[src/rtl/reg_file.sv]
// +------------------------------------------------------------------------+
// | Module      : reg_file                                                 |
// | Description : 32 x WIDTH register file with a busy scoreboard, x0 tied |
// |               to zero. Define REGFILE_BYPASS_EN for write-through.     |
// | Revision    : 1.0 - initial release                                    |
// +------------------------------------------------------------------------+
`default_nettype none

module reg_file #(
    parameter int WIDTH = 32
) (
    input  logic             clk,
    input  logic             reset,
    input  logic [31:0]      wr_en,
    input  logic [WIDTH-1:0] wr_data,
    input  logic [31:0]      issue_en,
    input  logic [4:0]       rs1_addr,
    input  logic [4:0]       rs2_addr,
    output logic [WIDTH-1:0] rs1_data,
    output logic [WIDTH-1:0] rs2_data,
    output logic             rs1_busy,
    output logic             rs2_busy,
    output logic [31:0]      busy_vec
);

    localparam int C_NUM_PORTS = 2;

    logic [WIDTH-1:0] r_regs_q [1:31];
    logic [WIDTH-1:0] w_regs_d [1:31];
    logic [31:1]      r_busy_q;
    logic [31:1]      w_busy_d;

    logic [WIDTH-1:0] w_rd_view [0:31];
    logic [31:0]      w_busy_full;
    logic [4:0]       w_addr [0:C_NUM_PORTS-1];

    // Strobe bit 0 targets the hardwired-zero register and carries no meaning.
    logic             w_unused_ok;
    assign w_unused_ok = &{1'b0, wr_en[0], issue_en[0]};

    always_comb begin
        for (int i = 1; i < 32; i++) begin
            w_regs_d[i] = wr_en[i] ? wr_data : r_regs_q[i];
            // A same-cycle issue outranks write-back: the newer producer is pending.
            w_busy_d[i] = issue_en[i] | (r_busy_q[i] & ~wr_en[i]);
        end
    end

    always_ff @(posedge clk) begin
        if (reset) begin
            for (int i = 1; i < 32; i++) begin
                r_regs_q[i] <= '0;
            end
            r_busy_q <= '0;
        end else begin
            for (int i = 1; i < 32; i++) begin
                r_regs_q[i] <= w_regs_d[i];
            end
            r_busy_q <= w_busy_d;
        end
    end

    always_comb begin
        w_rd_view[0] = '0;
        for (int i = 1; i < 32; i++) begin
            w_rd_view[i] = r_regs_q[i];
        end
    end

    assign w_busy_full = {r_busy_q, 1'b0};
    assign busy_vec    = w_busy_full;

    assign w_addr[0] = rs1_addr;
    assign w_addr[1] = rs2_addr;

    generate
        for (genvar p = 0; p < C_NUM_PORTS; p++) begin : g_port
            logic [WIDTH-1:0] w_data;
            logic             w_busy;

            always_comb begin
                w_data = w_rd_view[w_addr[p]];
                w_busy = w_busy_full[w_addr[p]];
`ifdef REGFILE_BYPASS_EN
                if ((w_addr[p] != 5'd0) && wr_en[w_addr[p]]) begin
                    w_data = wr_data;
                    w_busy = issue_en[w_addr[p]] & w_busy_full[w_addr[p]];
                end
`else
`endif
            end
        end
    endgenerate

    assign rs1_data = g_port[0].w_data;
    assign rs1_busy = g_port[0].w_busy;
    assign rs2_data = g_port[1].w_data;
    assign rs2_busy = g_port[1].w_busy;

endmodule

`default_nettype wire

[config.mk]
export PLATFORM = asap7
export DESIGN_NAME = reg_file
export DESIGN_NICKNAME = d
export VERILOG_FILES = /design/src/rtl/reg_file.sv
export SDC_FILE = /design/constraint.sdc
export NUM_CORES = 2
export LEC_CHECK = 0
export ABC_AREA = 0
export BUFFER_PORTS_ARGS = -buffer_cell BUFx2_ASAP7_75t_R
export CAP_MARGIN = 20
export CORE_MARGIN = 0.75
export CORE_UTILIZATION = 55
export CORNER = TC
export CTS_CLUSTER_DIAMETER = 30
export DETAILED_ROUTE_END_ITERATION = 10
export PLACE_DENSITY = 0.75
export SETUP_SLACK_MARGIN = 2.0
export SYNTH_ARGS = -nofsm -noshare
export SYNTH_HDL_FRONTEND = slang
export SYNTH_SLANG_ARGS = --single-unit
[constraint.sdc]
# times in ps, capacitances in fF
create_clock -name clk -period 380 [get_ports clk]
set_clock_uncertainty 5 [all_clocks]
set_input_delay 38 -clock clk [delete_from_list [all_inputs] [get_ports clk]]
set_output_delay 38 -clock clk [all_outputs]
set_load 0.5 [all_outputs]
* Yosys cells after proc, flatten, opt, wreduce, memory -nomap -nowiden
Memories as Yosys holds them, arrays and structs flattened. Index checks and enable logic that the tools add are counted.
Cells by class: order comparisons 4, mux-type cells 75, bitwise gates (word level) 126
Operators by type and width (count):
- 32-bit 2-to-1 mux | 66
- 32-bit binary-select mux with 5-bit select | 2
- 1-bit bitwise OR | 62
- 1-bit AND | 31
- 1-bit NOT | 31
- 6-bit >= comparator (second input constant) | 2
- 5-bit by 6-bit < comparator with 1-bit output (second input constant) | 2
- 5-bit NOT with 6-bit output | 2
- 1-bit binary-select mux with 5-bit select | 2
- 1-bit 2-to-1 mux | 5
Storage, ports and cells: register bits after elaboration 31, RAM bits 992, bits of input ports 108, output and inout port bits 98, logic and storage cells 207, memories 1
Memory list:
- r_regs_q | depth 31, bits a word 32, rd ports 31, clocked after memory_dff 0, write ports 31, line 28 | logic [WIDTH-1:0] r_regs_q [1:31];

* Logic depth before layout (Yosys ltp)
word-level depth 4, depth in mapped cells 9, depth with buffers taken out 5

* Worst setup path after synthesis
Ideal clock, no wire load.
kind input -> output, from in rs1_addr[1], to out rs1_busy, arrival 233.2 ps, data required time 337.0 ps, setup slack 103.8 ps, stages on the path 7, buffers on the path 3, cell sequence BUFx3 > AND2x2 > BUFx3 > BUFx2 > OA211x2 > OR4x1 > AO31x2
On the way: cells in the longest elaborated chain, start to end 2
RTL lines:
- from (decl) | line 17 | input logic [4:0] rs1_addr,
- 1-bit binary-select mux with 5-bit select | line 83 | w_busy = w_busy_full[w_addr[p]];
- 1-bit 2-to-1 mux (implied by the code) | line 83
- to (decl) | line 21 | output logic rs1_busy,
Every way passes these cells. The select of a mux whose other input is x is not followed.

==> results.txt <==
Async SR Flop Fraction - 0%
Drt total wl - 25.8 mm
Sequential area share after synthesis - 32.5%
R2r setup slk - 200 ps
Min cycle time layout - 400 ps
CP startpoint - r_regs_q[0][240]$_SDFFE_PP0P_
DRC - 0
Number of H-tree levels - 2
Worst Reg-to-Reg Cells - 5
Root Buffer - BUFx8
DPL Wire Length - 16.1 mm
Ratio of cells with drive above 1 in the final layout - 38.5%
Worst setup margin - -19.6 ps
DR iter-0 viols - 2296
Delay-heaviest family, CP - compound AO/OA/AOI/OAI gates
Diode count - 0
Grt ovf - 0
Worst r2r src - r_busy_q[15]$_SDFF_PP0_
Worst EP required - 337 ps
Most common library cells after synthesis - NAND2x1, OA211x2, INVx1
Synthesized cell area - 919 um^2
Fillers - 8519
Largest stage delay, worst path - 66 ps
Max_slew headroom - 25.5%
Clk sinks - 1023
Buf+Inv Stages, Crit Path - 1
Worst-skew pair later-pin latency - 113 ps
Die ar. - 0.00180 mm^2
Routed vias/inst - 9.10
Outcome - finished, violations left
Area of the multi-input gates - 507 um^2
Starting density of the core - 55.2%
Max Cap Violations - 0
Slowest library cell on the worst path - DFFHQNx1
Lkg Pwr - 796 nW
CTS tree - done
Fin nets - 7798
Sequential cell area - 298 um^2
Ys Warns - 2
Die Y - 42.4 um
Mean routed wirelength per cell - 3.18 um
Area growth syn-to-layout - 4.97%
Synth Instances - 7685
Fin crit share - 105%
Die W - 42.4 um
Synth cell types - 24
Crit end category - output pin
# rows - 151
CTS buffer count - 58
Detail Route Antenna Nets - 0
Post-synth top area share - 32.5%
Core area - 0.00166 mm^2
Clock transition at path regs - 19 ps
Hold WC Path Type - in2reg
Vias in the first global route - 62138
VDD IR max - 0.00504 V
Buffers on Ports - 202
Syn avg cell area - 0.120 um^2
Post-Syn Nets - 7793
Post-synthesis sequential element count - 1023
Maximum clock frequency - 2500 MHz
Startpoint Class - register
Vias - 73830
RR Endpoint - r_busy_q[15]$_SDFF_PP0_
RSZ-0062 raised after global routing - true
DR pass1 iterations - 5
Stages on worst setup path - 6
GRT Resource Usage Total - 16.5%
Maximum fanout along the worst path - 3
Gpl congestion - 0.584
I/O pins - 206
Cell accounting for the most synthesized area - DFFHQNx1
Violated checks - negative setup slack
CP Class - reg2out
Final Slew Violations - 0
CP Data Arrival Time - 357 ps
Clock buffer depth - 3
Pwr dens - 8210 mW/mm^2
Final setup fails - 32
Hold_ws - 10.7 ps
First-pass GRT wire length - 37.0 mm
Largest net degree at the start of global routing - 151
Slew at the pin closest to its max-slew limit - 238 ps
Final hold violation count - 0
Worst Setup EP - rs2_data[16]
Worst path cell trace - NAND2x1 > OA211x2 > AOI211x1 > AOI221x1 > AO31x2 > BUFx3
Placement Setup Slack - 9.55 ps
Area contributors post-synth - DFFHQNx1, OA211x2, NAND2x1, BUFx2, INVx1
Synth Flop Type - DFFHQNx1
==> layout by cell type (no fill, tap or decap), drive strengths merged <==
| cell type | count |
|---|---|
| AO21 | 138 |
| AOI221 | 66 |
| NOR2 | 171 |
| AO221 | 4 |
| AO31 | 66 |
| AND2 | 6 |
| CKINVDC | 1 |
| OR4 | 132 |
| OA211 | 1844 |
| BUF | 868 |
| INV | 1084 |
| DFFHQN | 1023 |
| OAI21 | 128 |
| AOI211 | 126 |
| NAND2 | 1844 |
| OA221 | 2 |
| OA21 | 167 |
| TIELO | 1 |
| AND3 | 66 |
==> worst min-delay path: stages <==
cell and delay, ps:
BUFx2 15, BUFx2 39, OA211x2 44
==> logic make-up (layout without fill, tap and decap cells) <==
family / after synthesis / in the layout / synth area share, %
buffers and inverters: 1901 / 1953 / 12.3
AO/OA/AOI/OAI: 2541 / 2541 / 33.9
AND/OR/NAND/NOR: 2219 / 2219 / 21.3
flip-flops: 1023 / 1023 / 32.5
other: 1 / 1 / 0.00476
==> layer usage <==
layer  track usage (%)  part of all wire, %  wire length (um)  vias up
M3                34.4                   49             12600     6645
M1                   -                    -                 -    26258
M5                2.11                  2.0               524       18
M2                39.3                   31              8050    40399
M6                   0                0.054                14        0
M4                4.13                   18              4610      510
M7                   0                    0                 0        -
==> how the worst min path moves through the flow <==
| stage | from | end | slack [ps] | cells after the start |
|---|---|---|---|---|
| 2_1_floorplan | issue_en[31] | r_busy_q[31]$_SDFF_PP0_ | 44 | 1 |
| 3_3_place_gp | issue_en[22] | r_busy_q[22]$_SDFF_PP0_ | 61 | 2 |
| 3_5_place_dp | issue_en[25] | r_busy_q[25]$_SDFF_PP0_ | 61 | 2 |
| 4_1_cts | wr_en[5] | r_regs_q[0][188]$_SDFFE_PP0P_ | 0.1 | 4 |
| 5_1_grt | issue_en[19] | r_busy_q[19]$_SDFF_PP0_ | 3 | 6 |
| 6_report | wr_en[13] | r_regs_q[0][422]$_SDFFE_PP0P_ | 11 | 3 |
==> power breakdown <==
part,internal [mW],switching [mW],leakage (nW)
clock network,1.32,1.21,38.5
logic,0.835,1.00,525
registers,3.40,0.155,233
total,5.55,2.37,796
==> registers in the layout (all words and copies together), names as in the netlist <==
register,count
r_busy_q,31
r_regs_q,992
==> per-stage QoR <==
| stage | utilization [%] | setup TNS [ps] | std cells | cell area [um^2] | power (mW) |
|---|---|---|---|---|---|
| CTS | 57.9 | -750 | 8102 | 964 | 7.89 |
| detailed placement | 55.3 | 0 | 7766 | 920 | 5.40 |
| global placement | 55.3 | 0 | 7766 | 920 | 5.38 |
| floorplan | - | 0 | 7685 | 919 | 5.09 |
| finish | 58.0 | -211 | 8115 | 965 | 7.92 |
| global route | 58.0 | -983 | 8115 | 965 | 8.07 |
==> repair_timing <==
action | 4_1_cts | 5_1_grt
pin swaps | 403 | 163
setup buffers | 20 | 13
endpoints found under the hold margin | 218 | 0
resized for setup | 68 | 1
setup endpoints to repair | 66 | 66
hold buffers | 209 | 0
==> final cells by class <==
class | count | area share, %
Timing Repair Buffer | 780 | 7.85
Tap cell | 378 | 1.14
Tie cell | 1 | 0.00453
Multi-Input combinational cell | 4760 | 52.6
Clock buffer | 88 | 2.44
Inverter | 1066 | 4.86
Clock inverter | 19 | 0.203
Sequential cell | 1023 | 30.9
Power figures use the tool's default switching activity.
